### src/rtl/iiitb_sd_pkg.sv
// Shared helpers for the serial sequence detector: the state width, the IDLE
// encoding and the elaboration-time next-state function.
package iiitb_sd_pkg;

   localparam int SD_IDLE = 0;

   function automatic int sd_state_w(input int pattern_w);
      return $clog2(pattern_w + 1);
   endfunction

   // Bit i of the pattern in arrival order (i = 0 is the first bit received).
   function automatic logic sd_pat_bit(input logic [31:0] pattern, input int width, input int i);
      return 1'(pattern >> (width - 1 - i));
   endfunction

   // Longest prefix of the pattern that is a suffix of (matched prefix k, din).
   function automatic int sd_next_state(input logic [31:0] pattern, input int width,
                                        input int overlap, input int k, input logic din);
      int  kk;
      int  len;
      int  best;
      int  p;
      bit  ok;
      logic sb;
      kk   = (k == width && overlap == 0) ? 0 : k;
      len  = kk + 1;
      best = 0;
      for (int j = 1; j <= width; j++) begin
         if (j <= len) begin
            ok = 1'b1;
            for (int i = 0; i < j; i++) begin
               p  = len - j + i;
               sb = (p == kk) ? din : sd_pat_bit(pattern, width, p);
               if (sb != sd_pat_bit(pattern, width, i)) ok = 1'b0;
            end
            if (ok) best = j;
         end
      end
      return best;
   endfunction

endpackage

### src/rtl/iiitb_sd_moore.sv
// Moore serial sequence detector: the state is the matched-prefix length and y
// decodes the full-match state only, so din never reaches y combinationally.
module iiitb_sd_moore
   import iiitb_sd_pkg::*;
#(
   parameter int                   PATTERN_W = 4,
   parameter logic [PATTERN_W-1:0] PATTERN   = 4'b1010,
   parameter int                   OVERLAP   = 1
) (
   input  logic din,
   input  logic reset,
   input  logic clk,
   output logic y
);

   localparam int             SW       = sd_state_w(PATTERN_W);
   localparam logic [SW-1:0]  IDLE_ST  = SW'(SD_IDLE);
   localparam logic [SW-1:0]  MATCH_ST = SW'(PATTERN_W);

   if (PATTERN_W < 2) begin : g_bad_width
      $error("iiitb_sd_moore: PATTERN_W must be at least 2");
   end
   if (OVERLAP != 0 && OVERLAP != 1) begin : g_bad_overlap
      $error("iiitb_sd_moore: OVERLAP must be 0 or 1");
   end

   logic [SW-1:0] nxt_tbl [PATTERN_W+1][2];

   for (genvar gk = 0; gk <= PATTERN_W; gk++) begin : g_state
      for (genvar gd = 0; gd < 2; gd++) begin : g_din
         assign nxt_tbl[gk][gd] =
            SW'(sd_next_state(32'(PATTERN), PATTERN_W, OVERLAP, gk, 1'(gd)));
      end
   end

   // NOTE: the declaration initialiser gives a defined power-on state (y = 0)
   // even if reset is never asserted; reset still forces IDLE at runtime.
   logic [SW-1:0] state_q = IDLE_ST;
   logic [SW-1:0] state_d;

   always_comb begin
      state_d = nxt_tbl[state_q][din];
   end

   always_ff @(posedge clk) begin
      if (reset) state_q <= IDLE_ST;
      else       state_q <= state_d;
   end

   assign y = (state_q == MATCH_ST);

endmodule

### config.mk
export PLATFORM = ihp-sg13g2
export DESIGN_NAME = iiitb_sd_moore
export DESIGN_NICKNAME = d
export VERILOG_FILES = /design/src/rtl/iiitb_sd_pkg.sv /design/src/rtl/iiitb_sd_moore.sv
export SDC_FILE = /design/constraint.sdc
export NUM_CORES = 1
export LEC_CHECK = 0
export BUFFER_PORTS_ARGS = -buffer_cell sg13g2_buf_2
export CORE_AREA = 22 22 85 88
export CTS_CLUSTER_SIZE = 7
export DETAILED_ROUTE_END_ITERATION = 6
export DIE_AREA = 0 0 107 110
export GPL_ROUTABILITY_DRIVEN = 0
export HOLD_SLACK_MARGIN = 0.1
export PLACE_DENSITY = 0.3
export SLEW_MARGIN = 20
export SYNTH_ARGS = -nofsm -noshare
export SYNTH_HDL_FRONTEND = slang
export SYNTH_SLANG_ARGS = --single-unit
### constraint.sdc
create_clock -name clk -period 0.8 [get_ports clk]
set_input_delay 0.2 -clock clk [delete_from_list [all_inputs] [get_ports clk]]
set_output_delay 0.2 -clock clk [all_outputs]
set_load 0.01 [all_outputs]
## Yosys cells after proc, flatten, opt, wreduce, memory -nomap -nowiden

Memories as Yosys holds them, arrays and structs flattened.
Cells that the tools add are included.

- Equal/unequal tests: 1
- Mux-type cells: 5
- Bitwise gates (word level): 2
- Magnitude comparators: 2

Operators by type and width:

| operator | number |
|---|---|
| $mux 6 | 2 |
| $mux 3 | 3 |
| $ge 4x4->1 const B | 1 |
| $not 3->4 | 1 |
| $eq 3x3->1 const B | 1 |
| $ge 2x2->1 const B | 1 |
| $not 1->2 | 1 |

- Memories kept: 1
- Logic and storage cells: 12
- ROM bits: 48
- Register bits after elaboration: 3

Memories:

| name | depth | width | read ports | clocked after Yosys merged registers in | write ports | RTL line | text |
|---|---|---|---|---|---|---|---|
| (no name shown) | 8 | 6 | 1 | 0 | 0 | iiitb_sd_moore.sv:42 | `state_d = nxt_tbl[state_q][din];` |

## Longest topological paths before layout

Gate-level depths: netlist of the first run.

- Depth in word-level cells: 7
- Gate-level depth with buffers: 3
- Gate-level depth less buffers: 3

## Worst setup path after synthesis of the first run

No wires, ideal clock.

- Path type: reg2out
- From: reg state_q[2]
- To: out y
- Cell stages (with the launch flop): 3
- Required time: 0.600 ns
- Arrival time: 0.375 ns
- Path buffers: 0
- Slack: 0.225 ns
- Cell sequence: dfrbpq_1 > inv_1 > nor3_1

- Word-level cells in the longest chain between the ends: 1

Ends and longest elaborated chain:

| what | RTL line | text |
|---|---|---|
| from (decl) | iiitb_sd_moore.sv:38 | `logic [SW-1:0] state_q = IDLE_ST;` |
| from (signal assigned) | iiitb_sd_moore.sv:47 | `else state_q <= state_d;` |
| $eq 3x3->1 | iiitb_sd_moore.sv:50 | `assign y = (state_q == MATCH_ST);` |
| to (decl) | iiitb_sd_moore.sv:13 | `output logic y` |

No other way between the ends.

## Worst setup path after layout of the first run

- From: reg state_q[0]
- To: out y

The elaborated chain is that of the path after synthesis.

==> key figures, run 1 <==
Critical path
  – Delay contributed by the slowest stage of the critical path: 0.20 ns
  – WP buf/inv: 1
  – Critical Setup Path Class: reg -> out
  – Critical Path End Type: output pin
  – Highest net fanout along the worst path: 4
  – CP startpoint: state_q[0]
  – Highest-delay cell along the critical path: dfrbpq_1
  – Critical path, cell by cell: nor3_2 > buf_2
  – CP arrival: 0.54 ns
  – Family of cells with the greatest summed delay on the critical path: flip-flops
  – R2r startpoint: state_q[2]
  – CP required: 0.60 ns
  – Critical Path Start Type: register

Hold path
  – Path category of the worst min-delay check: in -> reg
  – HP Start: reset

Clock tree
  – Number of buffers inserted during clock tree synthesis: 3
  – Worst-skew pair later-pin latency: approximately 0.13 ns
  – Clock slew seen by the registers of the worst setup and hold paths: roughly 0.030 ns
  – CTS tree: built
  – Root Buffer: buf_2
  – Deepest clock path buffer count: 2
  – Hold-fix buffers, CTS: 0
  – Number of H-tree levels: 1
  – # clock sinks: 3

Floorplanning
  – IO Count: 4
  – Well-tap cell count: 0
  – Chip width: around 110 um
  – Die Area: between 10000 and 15000 um^2
  – Core region area: approximately 4000 um^2
  – Rows: 17
  – Die Y: about 110 um
  – Initial standard-cell utilization of the core: 0.06152

Global routing
  – GR peak layer: Metal2
  – Number of antenna violations at the first check in global routing: 0
  – GR Util Metal2: 0.01634
  – First-pass GRT wire length: between 700 and 800 um
  – Grt Metal3 use: 0.01433
  – Pin count of the biggest net entering global routing: 5
  – Global Route Usage Sum: 0.007638
  – Congestion Overflow GR: 0
  – Number of global-route vias before repair: around 130
  – GR Metal4 Demand/Resource: 0

Yosys
  – Biggest area consumer among synthesized cells: dfrbpq_1
  – Share of Yosys cell area claimed by the top area cell type: 0.5912
  – Count of distinct cell types in the synthesized netlist: 10
  – Count of state elements after synthesis: 3
  – Gate count of the mapped netlist: 14
  – Mean area per synthesized cell: 17.76 um^2
  – Sequential fraction of the synthesis area: 0.5912
  – Cell with the most instances after synthesis: dfrbpq_1
  – Warnings, synthesis: 1
  – Combined area of all synthesized cells: roughly 250 um^2
  – Commonest cells post-synth: 3 x dfrbpq_1, 2 x inv_1, 2 x nor2b_1
  – Most used flip-flop cell after synthesis: dfrbpq_1
  – Cell types with the largest area share after synthesis: dfrbpq_1 59%, nor2b_1 7.3%, and4_1 5.8%

Final layout
  – Largest regs: state_q x3
  – Number of antenna diodes: 0
  – Flip-flop count of the largest register, all copies and words added: 3
  – # nets final: 28
  – Layout Cells excl Fill: 24
  – Most flops, register: state_q
  – Post-synthesis to final-layout area growth: 36.50%
  – Ratio of cells with drive above 1 in the final layout: 0.3750

Detailed routing
  – Count of vias placed by the detailed router: 112
  – Metal3 wire length: 254 um
  – WL Metal2: ~220 um
  – Pre-Repair DR Iteration Count: 2
  – Final ANT Viol Nets: 0
  – Total length of routed wires: 474 um
  – DRC violation total after the first TritonRoute iteration: 16
  – Wire length per cell: between 15 and 20 um
  – Average via count per standard cell: around 4.7
  – Total Metal4 wirelength after detailed routing: 0 um
  – Number of design rule violations left after detail routing: 0

STA
  – Number of hold-slack violations in the final timing report: 0
  – Maximum operating frequency: around 1400 MHz
  – Number of max-fanout violations in the final report: 0
  – RSZ-0062 raised after global routing: false
  – Final critical-path share of the clock period: 0.9207
  – Summed negative setup slack over all endpoints: 0 ns
  – Final setup violation count: 0
  – Final worst path period need: around 0.74 ns
  – Slew at the pin with the worst max-slew slack: 0.08222 ns
  – Clk_skew: about 0.0022 ns
  – Number of max-slew violations in the final report: 0
  – Worst-case headroom to the max-slew limit: 0.9672

Power
  – P per Cell Area: 1023 nW/um^2
  – Switching fraction of total power: 0.1599
  – Share of power burned in registers: 0.608
  – Worst supply voltage drop on vdd: 0.003697 V
  – Static Leakage: about 230 nW
  – Internal power: ~0.29 mW
  – Sw power: 0.05551 mW
  – PnR Total Power: around 0.35 mW
  – Part of the power in the clock network: 0.355
  – Combinational cell fraction of total power: 0.037

Flow run
  – Maxcap violations: 0

Place
  – Number of instances in the placed design: 19
  – Input/output buffers: 3

Run status
  – Outcome: finished, final reports clean
## metrics by stage
| stage | hold slack [ns] | util | area (um^2) | setup WS (ns) |
|---|---|---|---|---|
| 3_3_place_gp | 0.3074 | 0.07185 | 290.3 | 0.08898 |
| 3_5_place_dp | 0.3024 | 0.07185 | 290.3 | 0.1064 |
| 2_1_floorplan | 0.2527 | - | 263.1 | 0.2254 |
| 6_report | 0.1931 | 0.08397 | 339.3 | 0.06340 |
| 4_1_cts | 0.1905 | 0.08217 | 332.0 | 0.01150 |
| 5_1_grt | 0.1808 | 0.08397 | 339.3 | 0.002749 |
## path summary, 6_finish.rpt
kind | to | slack, ns | depth (start not counted)
setup reg to reg | state_q[1] | 0.16 | 4
hold reg to reg | state_q[2] | 0.32 | 1
hold / removal | state_q[0] | 0.19 | 2
setup / recovery | y | 0.06 | 2
## what timing repair did
action,4_1_cts,5_1_grt
resized for setup,2,0
pin swaps,0,1
endpoints found under the setup margin,1,1
setup buffers,0,1
## layout make-up
| cell class | instances | area, um^2 |
|---|---|---|
| clock buffer | 3 | 27.22 |
| clock inverter | 1 | 5.443 |
| fill | 323 | 3701 |
| inverter | 2 | 10.89 |
| multi-input combinational | 8 | 90.72 |
| sequential | 3 | 148.8 |
| tie | 3 | 21.77 |
| timing repair buffer | 4 | 34.47 |
## cells in the final DEF (no fill, tap or decap), drive strengths merged
cell type  Yosys  layout
a21oi          1       1
and4           1       1
buf            0       7
dfrbpq         3       3
inv            2       3
nand3b         1       1
nor2           1       1
nor2b          2       2
nor3           1       1
o21ai          1       1
tiehi          1       3
## routing by layer
metal | part of all wire | vias up
Metal2 | 0.46 | 48
Metal1 | - | 64
Metal5 | 0 | -
Metal3 | 0.54 | 0
Metal4 | 0 | 0
## kinds of logic after synthesis
kind of cell | share of synthesized area
buf+inv | 0.04380
flops | 0.5912
compound gates | 0.07299
simple gates | 0.2628
other cells | 0.02920
## power by group through the flow
stage               Sequential (mW)  Combinational, mW  Clock, mW
CTS                           0.211             0.0127      0.129
global route                  0.211             0.0148      0.139
detailed placement            0.212             0.0127          0
finish                        0.211             0.0129      0.123
global placement              0.212             0.0128          0
floorplan                     0.211            0.00686          0
Power figures use the tool's default switching activity.
==> inputs of run 2 (changes only) <==
--- a/config.mk
+++ b/config.mk
@@ -12,6 +12,7 @@
 export DIE_AREA = 0 0 107 110
 export GPL_ROUTABILITY_DRIVEN = 0
 export HOLD_SLACK_MARGIN = 0.1
+export MAX_ROUTING_LAYER = Metal4
 export PLACE_DENSITY = 0.3
 export SLEW_MARGIN = 20
 export SYNTH_ARGS = -nofsm -noshare
==> run 2 against run 1 <==
Cell count did not move. Via count unchanged. Sequential share of layout area did not move. Sequential cell count unchanged. Total power about the same. Non-clock buffer count stayed put. First-iteration DRC count down 6.3%. Clock-buffer cell count unchanged. Register-to-register slack about the same. Final area did not move. Wire length is 0.42% higher. Critical path depth did not move. Largest power group unchanged.
==> key figures, run 2 (synthesis results as in run 1) <==
Floorplanning
  – Initial standard-cell utilization of the core: 0.06152
  – Well-tap cell count: 0
  – Die Y: roughly 110 um
  – IO Count: 4
  – Chip width: roughly 110 um
  – Core region area: 4041 um^2
  – Die Area: 11770 um^2
  – Rows: 17

STA
  – Number of hold-slack violations in the final timing report: 0
  – Summed negative setup slack over all endpoints: 0 ns
  – Maximum operating frequency: approximately 1400 MHz
  – RSZ-0062 raised after global routing: false
  – Number of max-fanout violations in the final report: 0
  – Number of max-slew violations in the final report: 0
  – Final critical-path share of the clock period: 0.9206
  – Slew at the pin with the worst max-slew slack: a little over 0.08 ns
  – Final setup violation count: 0
  – Clk_skew: approximately 0.0022 ns
  – Final worst path period need: about 0.74 ns
  – Worst-case headroom to the max-slew limit: 0.9672

Final layout
  – Ratio of cells with drive above 1 in the final layout: 0.3750
  – Number of antenna diodes: 0
  – Largest regs: state_q x3
  – Util after Layout: 0.08397
  – Most flops, register: state_q
  – Commonest non-fill, non-tap cells in the layout: 6 x buf_2, 3 x inv_1, 3 x tiehi, 2 x nor2b_1, 2 x dfrbpq_1
  – Post-synthesis to final-layout area growth: 36.50%
  – Most common library cell in the layout ignoring fill and taps: buf_2
  – # nets final: 28
  – Flip-flop count of the largest register, all copies and words added: 3

Power
  – P per Cell Area: slightly above 1000 nW/um^2
  – Static Leakage: around 230 nW
  – Worst supply voltage drop on vdd: roughly 0.0037 V
  – PnR Total Power: between 0.3 and 0.4 mW

Clock tree
  – CTS tree: built
  – Number of H-tree levels: 1
  – Hold-fix buffers, CTS: 0
  – Deepest clock path buffer count: 2
  – Root Buffer: buf_2
  – Clock slew seen by the registers of the worst setup and hold paths: roughly 0.03 ns
  – # clock sinks: 3
  – Number of buffers inserted during clock tree synthesis: 3
  – Worst-skew pair later-pin latency: 0.13 ns

Detailed routing
  – DRC violation total after the first TritonRoute iteration: 15
  – Final ANT Viol Nets: 0
  – Average via count per standard cell: approximately 4.7
  – Wire length per cell: ~20 um
  – Pre-Repair DR Iteration Count: 2
  – Count of vias placed by the detailed router: 112
  – Number of design rule violations left after detail routing: 0
  – Total length of routed wires: around 480 um

Global routing
  – Pin count of the biggest net entering global routing: 5
  – Congestion Overflow GR: 0
  – Global Route Usage Sum: 0.01058
  – First-pass GRT wire length: between 700 and 800 um
  – Number of global-route vias before repair: approximately 130
  – Number of antenna violations at the first check in global routing: 0

Hold path
  – Destination of the worst hold path: state_q[0]
  – HP Start: reset
  – Min-Delay Path Depth: 2
  – Path category of the worst min-delay check: in -> reg

Critical path
  – Highest net fanout along the worst path: 4
  – Critical Path End Type: output pin
  – Number of cells traversed by the worst register-to-register path: 4
  – CP startpoint: state_q[0]
  – Reg-to-reg critical path endpoint: state_q[1]
  – Critical Setup Path Class: reg -> out
  – CP arrival: 0.54 ns
  – Slack of the worst reg-to-reg path: around 0.16 ns
  – R2r startpoint: state_q[2]
  – CP required: about 0.60 ns
  – Critical Path Start Type: register

Flow run
  – Maxcap violations: 0

Place
  – Input/output buffers: 3

Run status
  – Outcome: finished, final reports clean
[run 2: worst max-delay path: stages (launching register included)]
cell	delay, ns
dfrbpq_1	0.20
nor3_2	0.10
buf_2	0.10
[run 2: per-layer routing]
layer,wire length (um),vias up,GRT usage,part of all wire
Metal5,0,-,-,0
Metal4,0,0,0,0
Metal3,255,0,0.01433,0.54
Metal2,221,48,0.01634,0.46
Metal1,-,64,-,-
[run 2: cell type report]
type | instances | area, um^2
Tie cell | 3 | 21.77
Timing Repair Buffer | 4 | 34.47
Clock buffer | 3 | 27.22
Multi-Input combinational cell | 8 | 90.72
Sequential cell | 3 | 148.8
Inverter | 2 | 10.89
Fill cell | 323 | 3701
Clock inverter | 1 | 5.443
[run 2: worst max-delay path by stage]
| stage | end | cells after the start |
|---|---|---|
| 2_1_floorplan | y | 2 |
| 5_1_grt | y | 2 |
| 6_report | y | 2 |
| 3_5_place_dp | y | 3 |
| 3_3_place_gp | y | 3 |
| 4_1_cts | y | 3 |
[run 2: what timing repair did]
| item | 4_1_cts | 5_1_grt |
|---|---|---|
| pin swaps | 0 | 1 |
| setup endpoints to repair | 1 | 1 |
| setup buffers | 0 | 1 |
| cloned | 0 | 0 |
| resized for setup | 2 | 0 |
| endpoints found under the hold margin | 0 | 0 |
[run 2: power breakdown]
part           internal [mW]  switching [mW]  total, mW
combinational        0.00647         0.00643     0.0129
clock                 0.0767          0.0462      0.123
sequential             0.208         0.00282      0.211
total                  0.291          0.0554      0.347
[run 2: metrics by stage]
stage	cells	hold slack (ns)	cell area [um^2]	setup WS, ns
after floorplan	16	0.2527	263.1	0.2254
after global placement	19	0.3074	290.3	0.08898
after detailed placement	19	0.3024	290.3	0.1064
after CTS	23	0.1905	332.0	0.01150
after global routing	24	0.1809	339.3	0.002781
final	24	0.1933	339.3	0.06349
==> inputs of run 3 (changes only) <==
--- a/config.mk
+++ b/config.mk
@@ -14,6 +14,7 @@
 export HOLD_SLACK_MARGIN = 0.1
 export MAX_ROUTING_LAYER = Metal4
 export PLACE_DENSITY = 0.3
+export RECOVER_POWER = 100
 export SLEW_MARGIN = 20
 export SYNTH_ARGS = -nofsm -noshare
 export SYNTH_HDL_FRONTEND = slang
==> run 3 against run 2 <==
Via count grew 1.8%. Core utilization fell by 0.13 points. Register-to-register slack got worse by 0.03 ns. Clock-buffer cell count unchanged. Sequential cell count stayed put. Clock skew is the same. Final area is 1.6% lower. Global-route usage did not move. Die area is the same. Hold slack better by 0.0031 ns. Sequential power is essentially flat. Largest cell class unchanged.
==> key figures, run 3 (synthesis results as in run 1) <==
Run status
  – Outcome: finished, final reports clean

STA
  – Summed negative setup slack over all endpoints: 0 ns
  – Final setup violation count: 0
  – RSZ-0062 raised after global routing: false
  – Slew at the pin with the worst max-slew slack: 0.09057 ns
  – Number of hold-slack violations in the final timing report: 0
  – Final critical-path share of the clock period: 0.9259
  – Maximum operating frequency: approximately 1400 MHz
  – Worst-case headroom to the max-slew limit: 0.9639
  – Clk_skew: roughly 0.0022 ns
  – Number of max-fanout violations in the final report: 0
  – Number of max-slew violations in the final report: 0
  – Final worst path period need: between 0.7 and 0.8 ns

Final layout
  – Largest regs: state_q x3
  – Most common library cell in the layout ignoring fill and taps: buf_2
  – # nets final: 28
  – Most flops, register: state_q
  – Flip-flop count of the largest register, all copies and words added: 3
  – Util after Layout: 0.08262
  – Commonest non-fill, non-tap cells in the layout: 5 x buf_2, 3 x inv_1, 3 x tiehi
  – Ratio of cells with drive above 1 in the final layout: 0.2917
  – Final non-filler cell area: about 330 um^2
  – Post-synthesis to final-layout area growth: 34.31%
  – Layout Cells excl Fill: 24
  – Number of antenna diodes: 0

Clock tree
  – Hold-fix buffers, CTS: 0
  – Deepest clock path buffer count: 2
  – Root Buffer: buf_2
  – # clock sinks: 3
  – Number of buffers inserted during clock tree synthesis: 3
  – Number of H-tree levels: 1
  – Clock slew seen by the registers of the worst setup and hold paths: approximately 0.030 ns
  – Worst-skew pair later-pin latency: about 0.13 ns
  – CTS tree: built

Critical path
  – Critical Path End Type: output pin
  – Highest-delay cell along the critical path: dfrbpq_1
  – Critical path, cell by cell: nor3_2 > buf_2
  – Slack of the worst reg-to-reg path: between 0.1 and 0.15 ns
  – Family of cells with the greatest summed delay on the critical path: flip-flops
  – WP buf/inv: 1
  – Critical Setup Path Class: reg -> out
  – CP arrival: about 0.54 ns
  – Delay contributed by the slowest stage of the critical path: roughly 0.20 ns
  – Highest net fanout along the worst path: 4
  – CP required: about 0.6 ns
  – Critical Path Start Type: register

Global routing
  – Congestion Overflow GR: 0
  – Number of antenna violations at the first check in global routing: 0
  – Global Route Usage Sum: 0.01058
  – First-pass GRT wire length: between 700 and 800 um
  – Number of global-route vias before repair: 127
  – Pin count of the biggest net entering global routing: 5

Detailed routing
  – Pre-Repair DR Iteration Count: 2
  – Number of design rule violations left after detail routing: 0
  – Total length of routed wires: ~480 um
  – DRC violation total after the first TritonRoute iteration: 8
  – Wire length per cell: about 20 um
  – Count of vias placed by the detailed router: 114
  – Average via count per standard cell: ~4.8
  – Final ANT Viol Nets: 0

Floorplanning
  – Die Y: ~110 um
  – Rows: 17
  – Chip width: approximately 110 um
  – Core region area: between 4000 and 5000 um^2
  – Initial standard-cell utilization of the core: 0.06152
  – IO Count: 4
  – Well-tap cell count: 0
  – Die Area: around 12000 um^2

Power
  – PnR Total Power: around 0.35 mW
  – Worst supply voltage drop on vdd: 0.003699 V
  – P per Cell Area: just over 1000 nW/um^2
  – Static Leakage: ~230 nW

Flow run
  – Maxcap violations: 0

Place
  – Number of instances in the placed design: 19
  – Area after detailed placement: 290.3 um^2
  – Input/output buffers: 3

Hold path
  – Path category of the worst min-delay check: in -> reg
-- run 3: cell types whose count changed in the layout (fill, tap and decap cells not counted) --
cell / before / now
buf_2: 6 / 5
nor2_1: 0 / 1
buf_1: 1 / 2
nor2_2: 1 / 0
-- run 3: worst paths after layout --
check,startpoint,to,depth (start not counted)
worst max register to register,state_q[2],state_q[1],4
worst min-delay path,reset,state_q[0],2
worst min register to register,state_q[1],state_q[2],1
worst max-delay path,state_q[0],y,2
-- run 3: cell type report --
type	count	area, um^2
tie cells	3	21.77
multi-input cells	8	87.09
clock buffers	3	27.22
fillers	325	3707
inverters	2	10.89
clock inverters	1	5.443
flip-flops and latches	3	148.8
repair buffers	4	32.66
-- run 3: stage by stage --
step / setup WS [ns] / hold slack (ns)
after floorplan: 0.2254 / 0.2527
after global placement: 0.08898 / 0.3074
after detailed placement: 0.1064 / 0.3024
after CTS: 0.01150 / 0.1905
after global routing: 0.002781 / 0.1809
final: 0.05929 / 0.1964
-- run 3: per-layer routing --
metal	wire, um	track usage
Metal4	0	0
Metal5	0	-
Metal2	216	0.01634
Metal3	263	0.01433
-- run 3: worst reg2reg max path: stages (launching register included) --
cell,delay [ns]
dfrbpq_2,0.18
buf_1,0.08
nor2_1,0.09
nand3b_1,0.10
a21oi_1,0.09
-- run 3: timing repair --
item	CTS	global route
gates resized for setup	2	0
hold endpoints to repair	0	0
endpoints found under the setup margin	1	1
pin swaps	0	1
setup buffers	0	1
-- run 3: power by group --
part / internal, mW / switching [mW]
combinational: 0.00573 / 0.00640
clock: 0.0767 / 0.0462
sequential: 0.208 / 0.00295
total: 0.291 / 0.0555
